--- src/rtl/muldiv_ctrl.sv ---
// HI/LO sequencer for an external multiplier and divider: latches operands,
// issues a start pulse, waits for the selected unit's done and loads HI/LO.
module muldiv_ctrl #(
    parameter int TIMEOUT = 64
) (
    input  logic        clock,
    input  logic        reset,
    input  logic        op_start,
    input  logic        op_div,
    input  logic [31:0] op_a,
    input  logic [31:0] op_b,
    input  logic        mthi_wr,
    input  logic        mtlo_wr,
    input  logic [31:0] wr_data,
    output logic [31:0] unit_a,
    output logic [31:0] unit_b,
    output logic        mult_start,
    output logic        div_start,
    input  logic [31:0] mult_hi,
    input  logic [31:0] mult_lo,
    input  logic [31:0] div_hi,
    input  logic [31:0] div_lo,
    input  logic        mult_done,
    input  logic        div_done,
    output logic [31:0] hi,
    output logic [31:0] lo,
    output logic        busy,
    output logic        done,
    output logic        div_zero,
    output logic        timeout_err
);

    // state | meaning
    // IDLE  | accepts op_start and mthi/mtlo writes
    // START | one-cycle start pulse to the selected unit
    // WAIT  | watches the selected done flag, bounded by TIMEOUT cycles
    typedef enum logic [1:0] {S_IDLE, S_START, S_WAIT} state_t;

    localparam int CW = (TIMEOUT > 1) ? $clog2(TIMEOUT) : 1;
    localparam logic [CW-1:0] CNT_LAST = CW'(TIMEOUT - 1);

    state_t        r_state;
    state_t        w_state_nxt;
    logic          r_sel;
    logic [CW-1:0] r_cnt;
    logic [CW-1:0] w_cnt_nxt;
    logic [31:0]   r_unit_a;
    logic [31:0]   r_unit_b;
    logic [31:0]   r_hi;
    logic [31:0]   r_lo;
    logic          r_done;
    logic          r_div_zero;
    logic          r_timeout;
    logic          w_accept;
    logic          w_dz;
    logic          w_fin;
    logic          w_tmo;
    logic          w_sel_done;

    always_ff @(posedge clock) begin
        if (reset) begin
            r_state <= S_IDLE;
            r_cnt   <= '0;
        end else begin
            r_state <= w_state_nxt;
            r_cnt   <= w_cnt_nxt;
        end
    end

    always_comb begin
        w_state_nxt = r_state;
        w_cnt_nxt   = r_cnt;
        w_accept    = 1'b0;
        w_dz        = 1'b0;
        w_fin       = 1'b0;
        w_tmo       = 1'b0;
        w_sel_done  = r_sel ? div_done : mult_done;
        case (r_state)
            S_IDLE: begin
                w_cnt_nxt = '0;
                if (op_start) begin
                    if (op_div && (op_b == 32'd0)) begin
                        w_dz = 1'b1;
                    end else begin
                        w_accept    = 1'b1;
                        w_state_nxt = S_START;
                    end
                end
            end
            S_START: begin
                w_cnt_nxt   = '0;
                w_state_nxt = S_WAIT;
            end
            S_WAIT: begin
                // done on the last permitted cycle still counts as success
                if (w_sel_done) begin
                    w_fin       = 1'b1;
                    w_cnt_nxt   = '0;
                    w_state_nxt = S_IDLE;
                end else if (r_cnt == CNT_LAST) begin
                    w_tmo       = 1'b1;
                    w_cnt_nxt   = '0;
                    w_state_nxt = S_IDLE;
                end else begin
                    w_cnt_nxt = r_cnt + 1'b1;
                end
            end
            default: begin
                w_cnt_nxt   = '0;
                w_state_nxt = S_IDLE;
            end
        endcase
    end

    always_ff @(posedge clock) begin
        if (reset) begin
            r_sel      <= 1'b0;
            r_unit_a   <= '0;
            r_unit_b   <= '0;
            r_hi       <= '0;
            r_lo       <= '0;
            r_done     <= 1'b0;
            r_div_zero <= 1'b0;
            r_timeout  <= 1'b0;
        end else begin
            r_done     <= w_fin;
            r_div_zero <= w_dz;
            r_timeout  <= w_tmo;
            if (w_accept) begin
                r_unit_a <= op_a;
                r_unit_b <= op_b;
                r_sel    <= op_div;
            end
            // direct writes only land while idle; a result later overwrites them
            if (r_state == S_IDLE) begin
                if (mthi_wr) r_hi <= wr_data;
                if (mtlo_wr) r_lo <= wr_data;
            end
            if (w_fin) begin
                r_hi <= r_sel ? div_hi : mult_hi;
                r_lo <= r_sel ? div_lo : mult_lo;
            end
        end
    end

    assign unit_a      = r_unit_a;
    assign unit_b      = r_unit_b;
    assign mult_start  = (r_state == S_START) && !r_sel;
    assign div_start   = (r_state == S_START) && r_sel;
    assign busy        = (r_state != S_IDLE);
    assign hi          = r_hi;
    assign lo          = r_lo;
    assign done        = r_done;
    assign div_zero    = r_div_zero;
    assign timeout_err = r_timeout;

endmodule

--- config.mk ---
export PLATFORM = ihp-sg13g2
export DESIGN_NAME = muldiv_ctrl
export DESIGN_NICKNAME = d
export VERILOG_FILES = /design/src/rtl/muldiv_ctrl.sv
export SDC_FILE = /design/constraint.sdc
export NUM_CORES = 1
export LEC_CHECK = 0
export BUFFER_PORTS_ARGS = -buffer_cell sg13g2_buf_2
export CAP_MARGIN = 20
export CORE_MARGIN = 18
export CORE_UTILIZATION = 30
export DETAILED_ROUTE_END_ITERATION = 7
export GPL_ROUTABILITY_DRIVEN = 0
export HOLD_SLACK_MARGIN = 0.08
export PLACE_DENSITY = 0.54
export SETUP_SLACK_MARGIN = 0.5
export SLEW_MARGIN = 20
export SYNTH_ARGS = -nofsm -noshare
export SYNTH_HDL_FRONTEND = slang
export SYNTH_SLANG_ARGS = --single-unit
export TNS_END_PERCENT = 5
--- constraint.sdc ---
create_clock -name clock -period 2.72 [get_ports clock]
set_input_delay 0.136 -clock clock [delete_from_list [all_inputs] [get_ports clock]]
set_output_delay 0.136 -clock clock [all_outputs]
set_load 0.005 [all_outputs]
==> results of run 1 <==
-- synth_stat cells (all sizes together) --
cell and count:
nand4 66, o21ai 33, nand3 65, buf 123, nor2 16, or3 64, a221oi 3, xnor2 1
and4 65, mux2 1, a22oi 35, or4 2, nor4 38, tiehi 1, a21oi 96, nand2 166
dfrbpq 140, and2 2, inv 41, nor3 1, a21o 1, nand3b 32, nor2b 65, xor2 4
nand2b 64
-- flip-flops by register name, summed over array words and instances (netlist names) --
signal	flops
unit_a	32
lo	32
hi	32
div_zero	1
unit_b	32
r_state	2
done	1
timeout_err	1
r_sel	1
r_cnt	6
-- per-layer routing --
metal	wire, µm	up-vias	global-route usage (%)
Metal5	0	-	0
Metal4	1340	0	0.0999
Metal3	26200	198	16.1
Metal2	24100	4712	19.6
Metal1	-	5346	-
-- cells by family after synthesis --
family	after synthesis	share of synthesized area, %
and+or+nand+nor	646	39.4
muxes	1	0.121
AOI/OAI and AO/OA	168	9.74
other	1	0.0440
DFF	140	41.6
xor gates and xnor gates	5	0.440
buffers and inverters	164	8.63
-- report_power, final --
group          total (W)  switching [W]  internal (W)
Clock            0.00255       0.000792       0.00176
Combinational   0.000907       0.000449      0.000458
Sequential       0.00305      0.0000592       0.00299
Total            0.00650        0.00130       0.00520
-- worst max path at each step --
stage               start      to  depth (start not counted)
CTS                 r_sel  hi[26]                         10
floorplan           r_sel  lo[24]                          8
finish              r_sel  hi[26]                         10
global placement    r_sel  hi[25]                         10
global route        r_sel  hi[26]                         10
detailed placement  r_sel  hi[25]                         10
-- per-stage QoR --
stage               area [µm²]  hold slack, ps  power [W]
global route             23800            83.6    0.00676
floorplan                17500             258    0.00352
global placement         20800             280    0.00389
CTS                      23800            83.3    0.00655
detailed placement       20800             287    0.00389
finish                   23800            99.6    0.00650
-- tightest hold or removal path: stages --
cell and delay, ps:
buf_2 60, a21oi_1 70, or3_1 110, a21oi_1 60
-- timing repair --
action                                 in CTS  in global routing
gates resized for setup                     0                  0
endpoints found under the hold margin     101                  0
setup endpoints to repair                   0                  0
hold buffers                               87                  0
-- cell type report --
type	count	share of cell area, %
clock buffer	49	6.31
clock inverter	12	0.274
inverter	41	0.944
multi-input combinational	820	34.4
sequential	140	28.8
tie	140	4.26
timing repair buffer	619	25.0
==> results.cfg, run 1 <==
[global_routing]
grt_antenna_before_repair = 0
overflow = 0
grt_max_degree = 17
grt_pass1_wl_um = 75300
grt_usage_pct = 8.89
grt_pass1_vias = 10900

[floorplan]
row_count = 61
die_h_um = 270
coreArea_um2 = 53900
ios = 366
die-area_um2 = 73200
die_w_um = 270
tap_cells = 0
start_util_pct = 30.6

[status]
status = finished, violations left
violations = max-fanout violations

[worst_setup_path]
r2r_slack_ps = 970
path_common_cell = buf_1
crit_family = buffers and inverters
worstPathCellList = buf_1 -> buf_1 -> buf_1 -> buf_1 -> buf_1 -> buf_1 -> nand2b_1 -> and4_1 -> or3_1 -> a21oi_1
worstRegToRegCells = 10
crit_arrival_ps = 2000
crit_fanout = 8
max_stage_delay_ps = 210
crit_required_ps = 2960
r2r-end = hi[26]
r2r_start = r_sel
critPathBufInv = 6
critPathKind = reg -> reg
cpMaxStageDelayCell = dfrbpq_1
end_kind = flop
start_kind = flop

[logic_synthesis]
synth_area_leaders = dfrbpq_1 (42%), nand2_1 (7.3%), and4_1 (5.7%)
syn_inst = 1125
synth_cell_types = 32
syn_avg_cell_area_um2 = 14.7
synth_seq_cells = 140
synth.top_cell.area_share_pct = 41.6
syn-cell-area_um2 = 16500
synth_seq_area_share_pct = 41.6
yosys.area.top_type = dfrbpq_1
yosysWarnings = 1

[clocking]
htree_levels = 5
path_clk_slew_ps = 30
cts_setup_buffers = 0
cts_buffers = 49
cts-root-buf = buf_8
ctsLongestPathBuffers = 3
cts_tree = done
clock_sinks = 140
clk_latency_ps = 370

[route]
routed_wl_um = 51700
wl_per_cell_um = 28.4
vias = 10300
drcViolationCount = 0
vias_per_cell = 5.63
first_pass_iters = 4
drt_first_iter_violations = 561
ant_nets = 0

[place]
dp.cells = 1673
port_buffers = 365
dp_hpwl_um = 41700
pre_cts_slack_ps = 950

[pwr]
cellPowerDensity_nw_per_um2 = 273
p_leak_nw = 2020
ir_worst_vdd_mv = 3.59

[hold_path]
hp-class = in -> reg
holdPathEnd = hi[3]
min-delay-start = wr_data[3]
worstHoldPathCells = 4

[timing]
setup_viol = 0
timing.slew.headroom_pct = 83.5
drv_fanout = 1
fin_ws_ps = 967
setup_tns_ps = 0
finClkSkew_ps = 8.42
drv_slew = 0
rsz0062_at_grt = false
hold_viol = 0
fin_crit_ps = 1750
period_share_pct = 64.4
worst_pin_slew_ps = 413
fmax_mhz = 571

[job]
max_cap_violations = 0

[layout]
area_growth_pct = 44.5
drive_gt1_share_pct = 23.6
layout.cells.non_filler = 1821
final_core_util_pct = 44.2
final_cell_mix = buf_2 (368), nand2_1 (165), buf_1 (162)
final_common_cell = buf_2
register_area_um2 = 6860
finish.net_count = 2043
nFillCells = 3386
antennaDiodeCount = 0
multiInputGateArea_um2 = 8200
Power figures use the tool's default switching activity.
==> run 2: changes to the inputs <==
Settings changed: ABC_AREA from default to 1, PLACE_DENSITY 0.54 to 0.57.
Clock period 2.72 ns to 1.6 ns, I/O delays scaled along.
==> run 2 against run 1 <==
The run still ends with max-fanout violations unresolved. Final area grew 3.8%. Via count shrank 4.1%. Sequential share of layout area shrank 1.0 points. Cell count grew 2.9%. Hold slack gained 12 ps. Routed wire length shrank 0.81%. Sequential power grew 71%. Flip-flop and latch count is the same. Critical path type unchanged.
==> results.cfg, run 2 <==
[hold_path]
holdPathEnd = hi[30]
hp-class = in -> reg
min-delay-start = div_hi[30]
worstHoldPathCells = 5

[timing]
drv_slew = 0
fin_crit_ps = 1190
hold_viol = 0
drv_fanout = 1
timing.slew.headroom_pct = 92.3
worst_pin_slew_ps = 192
setup_tns_ps = 0
finClkSkew_ps = 5.68
rsz0062_at_grt = true
fin_ws_ps = 414
fmax_mhz = 843
setup_viol = 0
period_share_pct = 74.1

[pwr]
internal_power_w = 0.00915
ir_worst_vdd_mv = 9.85
p_sw_w = 0.00222
power_w = 0.0114
power_frac_comb_pct = 16.4
p_clk_share_pct = 37.7
p_leak_nw = 1610
pwr-share-seq_pct = 45.9
cellPowerDensity_nw_per_um2 = 459
p_sw_share_pct = 19.5

[route]
first_pass_iters = 4
drt_first_iter_violations = 541
wl_per_cell_um = 27.4
vias_per_cell = 5.25
ant_nets = 0
routed_wl_um = 51200
vias = 9831
drcViolationCount = 0

[worst_setup_path]
start_kind = flop
r2r_slack_ps = 410
r2r-end = hi[19]
path_common_cell = buf_2
crit_fanout = 8
critPathKind = reg -> reg
worstRegToRegCells = 8
r2r_start = r_sel
cpMaxStageDelayCell = dfrbpq_2
crit_arrival_ps = 1430
end_kind = flop
worstPathCellList = buf_4 -> buf_2 -> buf_2 -> buf_2 -> nand2_1 -> a21oi_2 -> a21oi_2 -> a21oi_1
max_stage_delay_ps = 210
crit_required_ps = 1840

[global_routing]
overflow = 0
grt_pass1_vias = 10400
grt_max_degree = 17
grt_usage_pct = 10.3
grt_antenna_before_repair = 0
grt_pass1_wl_um = 75400

[clocking]
clk_latency_ps = 370
clock_sinks = 140
path_clk_slew_ps = 30
cts_buffers = 49
htree_levels = 5
cts-root-buf = buf_8
ctsLongestPathBuffers = 3
cts_tree = done

[place]
dp_hpwl_um = 35700
port_buffers = 365
pre_cts_slack_ps = 181

[logic_synthesis]
yosysMostFrequentCell = nand2_1
syn-cell-area_um2 = 14400
synth_seq_cells = 140
synth_area_leaders = dfrbpq_1 (48%), a21oi_1 (12%), nand2_1 (11%)
syn_avg_cell_area_um2 = 14.2
synth_common_cells = nand2_1 (213), a21oi_1 (193), dfrbpq_1 (140)
synth.top_cell.area_share_pct = 47.8
synth_cell_types = 21
synth_seq_area_share_pct = 47.8
yosysWarnings = 1
yosys.area.top_type = dfrbpq_1
yosys_most_used_dff = dfrbpq_1
syn_inst = 1013

[floorplan]
start_util_pct = 30.5
tap_cells = 0
ios = 366
row_count = 57
die-area_um2 = 64900
coreArea_um2 = 47100
die_w_um = 255
die_h_um = 255

[layout]
final_cell_mix = buf_2 (398), dlygate4sd3_1 (227), nand2_1 (212)
multiInputGateArea_um2 = 6220
drive_gt1_share_pct = 27.4
final_common_cell = buf_2
register_area_um2 = 6860
finish.net_count = 2095
area_growth_pct = 72.4
nFillCells = 2665
antennaDiodeCount = 0

[job]
max_cap_violations = 0

[status]
violations = max-fanout violations
status = finished, violations left
[run 2: repair_timing]
action	in CTS	in global routing
resized for setup	73	37
hold buffers	228	0
setup buffers	10	7
pin swaps	2	7
endpoints found under the setup margin	120	133
hold endpoints to repair	133	0
[run 2: logic make-up (layout without fill, tap and decap cells)]
group	count (synthesis)	in the layout	share of synthesized area, %
buf+inv	154	875	9.54
flops	140	140	47.8
simple gates	458	458	26.1
other cells	1	140	0.0506
mux	1	1	0.126
compound gates	259	259	16.4
[run 2: power groups by stage]
stage | combinational [W] | clock [W] | sequential [W]
2_1_floorplan | 0.000702 | 0 | 0.00523
3_3_place_gp | 0.00133 | 0 | 0.00525
3_5_place_dp | 0.00133 | 0 | 0.00525
4_1_cts | 0.00177 | 0.00437 | 0.00522
5_1_grt | 0.00201 | 0.00455 | 0.00524
6_report | 0.00186 | 0.00429 | 0.00522
[run 2: how the worst max path moves through the flow]
stage	start	to	slack, ps	depth (start not counted)
3_3_place_gp	op_b[29]	unit_a[3]	240	12
2_1_floorplan	r_sel	hi[10]	590	9
5_1_grt	r_sel	hi[27]	350	7
4_1_cts	r_sel	lo[1]	430	6
3_5_place_dp	op_b[29]	unit_a[3]	180	12
6_report	r_sel	hi[19]	410	8
[run 2: final cells by class]
class / instances / area share, %
clock buffers: 49 / 6.08
flip-flops and latches: 140 / 27.7
repair buffers: 740 / 35.0
clock inverters: 12 / 0.264
inverters: 74 / 1.65
tie cells: 140 / 4.11
multi-input cells: 718 / 25.1
[run 2: metrics by stage]
step | util [%] | instances | hold slack (ps) | instance area [µm²]
finish | 52.6 | 1873 | 111 | 24700
global route | 52.6 | 1873 | 124 | 24700
CTS | 52.1 | 1866 | 83.7 | 24500
detailed placement | 39.9 | 1567 | 225 | 18800
global placement | 39.9 | 1567 | 230 | 18800
floorplan | - | 1152 | 133 | 15400
[run 2: metal layers]
| metal | GRT usage, % | wire (µm) | up-vias |
|---|---|---|---|
| Metal4 | 1.00 | 3160 | 8 |
| Metal5 | 0.0424 | 162 | - |
| Metal1 | - | - | 4977 |
| Metal2 | 23.6 | 23700 | 4464 |
| Metal3 | 17.1 | 24200 | 382 |
[run 2: critical path, delay by kind of cell, from the launching register on]
kind | cells | cell delay (ps)
buffers and inverters | 4 | 510
AO/OA/AOI/OAI | 3 | 230
flip-flops | 1 | 210
AND/OR/NAND/NOR | 1 | 110
==> run 3: changes to the inputs <==
Settings changed: ABC_AREA 1 to 0, PLACE_DENSITY 0.57 to 0.54.
Clock period 1.6 ns to 1.1 ns, I/O delays scaled along.
==> run 3 against run 2 <==
The flow finishes with violations (negative hold slack, max-fanout violations, negative setup slack). Cell count increased by 4.7%. Global-route usage shrank 0.84 points. Final area up 14%. Critical path depth did not move. First-iteration DRC count shrank 9.4%. Clock skew increased by 4.9 ps. Non-clock buffer count rose by 19. Setup slack lost 460 ps. Maximum frequency increased by 3.5%. Combinational power rose by 71%. Flip-flop and latch count stayed put. Sequential power rose by 46%.
==> results.cfg, run 3 (synthesized netlist as in run 1, its figures left out) <==
[status]
status = finished, violations left
violations = negative hold slack, max-fanout violations, negative setup slack

[floorplan]
row_count = 61
die_w_um = 270
die-area_um2 = 73200
tap_cells = 0
ios = 366
die_h_um = 270
coreArea_um2 = 53900
start_util_pct = 30.6

[worst_setup_path]
r2r_start = r_sel
crit_start = r_sel
cp.depth = 8
worstPathCellList = mux2_2 -> buf_8 -> buf_8 -> buf_16 -> buf_8 -> and4_1 -> or3_1 -> a21oi_2
r2r_slack_ps = -50
crit_arrival_ps = 1390
max_stage_delay_ps = 210
crit_fanout = 8
crit_family = buffers and inverters
end_kind = flop
crit_end = hi[22]
start_kind = flop
path_common_cell = buf_8
cpMaxStageDelayCell = mux2_2
critPathBufInv = 4
critPathKind = reg -> reg
worstRegToRegCells = 8
crit_required_ps = 1340
r2r-end = hi[22]

[pwr]
power_frac_comb_pct = 18.5
pwr-share-seq_pct = 44.5
p_sw_share_pct = 20.3
p_clk_share_pct = 37.0
p_leak_nw = 1870
p_sw_w = 0.00348
cellPowerDensity_nw_per_um2 = 610
ir_worst_vdd_mv = 19.5
internal_power_w = 0.0137

[clocking]
cts_buffers = 49
htree_levels = 5
cts-root-buf = buf_8
hold_buffers = 93
ctsLongestPathBuffers = 3
cts_tree = done
clock_sinks = 140
clk_latency_ps = 370
path_clk_slew_ps = 30

[timing]
fin_ws_ps = -45.9
finClkSkew_ps = 10.5
fmax_mhz = 873
setup_viol = 48
holdWs_ps = -42.6
hold_viol = 17
fin_crit_ps = 1150
worst_pin_slew_ps = 288
period_share_pct = 104
timing.slew.headroom_pct = 88.5
rsz0062_at_grt = true
drv_fanout = 1
drv_slew = 0

[global_routing]
grt_max_degree = 17
grt_antenna_before_repair = 0
overflow = 0
grt_pass1_vias = 11400
grt_pass1_wl_um = 79700
grt_usage_pct = 9.43

[job]
max_cap_violations = 0

[place]
placed_cell_area_um2 = 23100
dp_hpwl_um = 43400
port_buffers = 365
dp.cells = 1796

[route]
drt_first_iter_violations = 490
ant_nets = 0
first_pass_iters = 4
wl_per_cell_um = 28.1
routed_wl_um = 55200
vias_per_cell = 5.57
vias = 10900
drcViolationCount = 0

[layout]
final_cell_mix = buf_2 (395), nand2_1 (154), tiehi (140)
stdcell_area_um2 = 28100
finish.net_count = 2183
area_growth_pct = 70.4
layout.cells.non_filler = 1961
final_common_cell = buf_2
drive_gt1_share_pct = 39.5
antennaDiodeCount = 0

[hold_path]
min-delay-start = op_a[20]
hp-class = in -> reg
## run 3: worst min-delay path by stage
stage	end	cells after the start	slack, ps
2_1_floorplan	unit_b[14]	2	180
3_3_place_gp	unit_b[16]	3	260
3_5_place_dp	unit_b[16]	3	260
4_1_cts	unit_a[20]	5	-70
5_1_grt	unit_a[17]	5	-50
6_report	unit_a[20]	5	-40
## run 3: per-stage QoR
step	utilization (%)	total power [W]	setup TNS, ps	setup slack (ps)	hold WS (ps)
after floorplan	-	0.00869	0	38.5	177
after global placement	42.7	0.0100	-3290	-156	259
after detailed placement	42.8	0.0101	-14450	-283	257
after CTS	50.0	0.0169	-1660	-52.8	-69.8
after global routing	52.1	0.0178	-6350	-107	-50.9
final	52.1	0.0172	-981	-45.9	-42.6
## run 3: power by group through the flow
stage          Sequential [W]  Combinational, W  Clock (W)
3_3_place_gp          0.00759           0.00244          0
4_1_cts               0.00759           0.00286    0.00643
3_5_place_dp          0.00760           0.00247          0
2_1_floorplan         0.00755           0.00115          0
6_report              0.00763           0.00318    0.00634
5_1_grt               0.00766           0.00341    0.00673
## run 3: area by class of cell
| type | count | area (µm²) |
|---|---|---|
| Clock buffer | 49 | 1500 |
| Clock inverter | 12 | 65.3 |
| Fill cell | 3048 | 25800 |
| Inverter | 41 | 230 |
| Multi-Input combinational cell | 820 | 8740 |
| Sequential cell | 140 | 7010 |
| Tie cell | 140 | 1020 |
| Timing Repair Buffer | 759 | 9540 |
## run 3: tightest hold or removal path, delay by kind of cell
kind,cells,cell delay (ps)
simple gates,2,100
compound gates,1,40
buf+inv,2,100
## run 3: timing repair
item / CTS / global route
gates resized for setup: 128 / 153
pin swaps: 43 / 80
setup buffers: 6 / 5
endpoints found under the setup margin: 274 / 274
hold endpoints to repair: 129 / 32
## run 3: per-layer routing
metal   routed length (µm)  GRT usage [%]
Metal3               27200           16.7
Metal2               26700           21.2
Metal4                1260          0.141
Metal5                   0              0
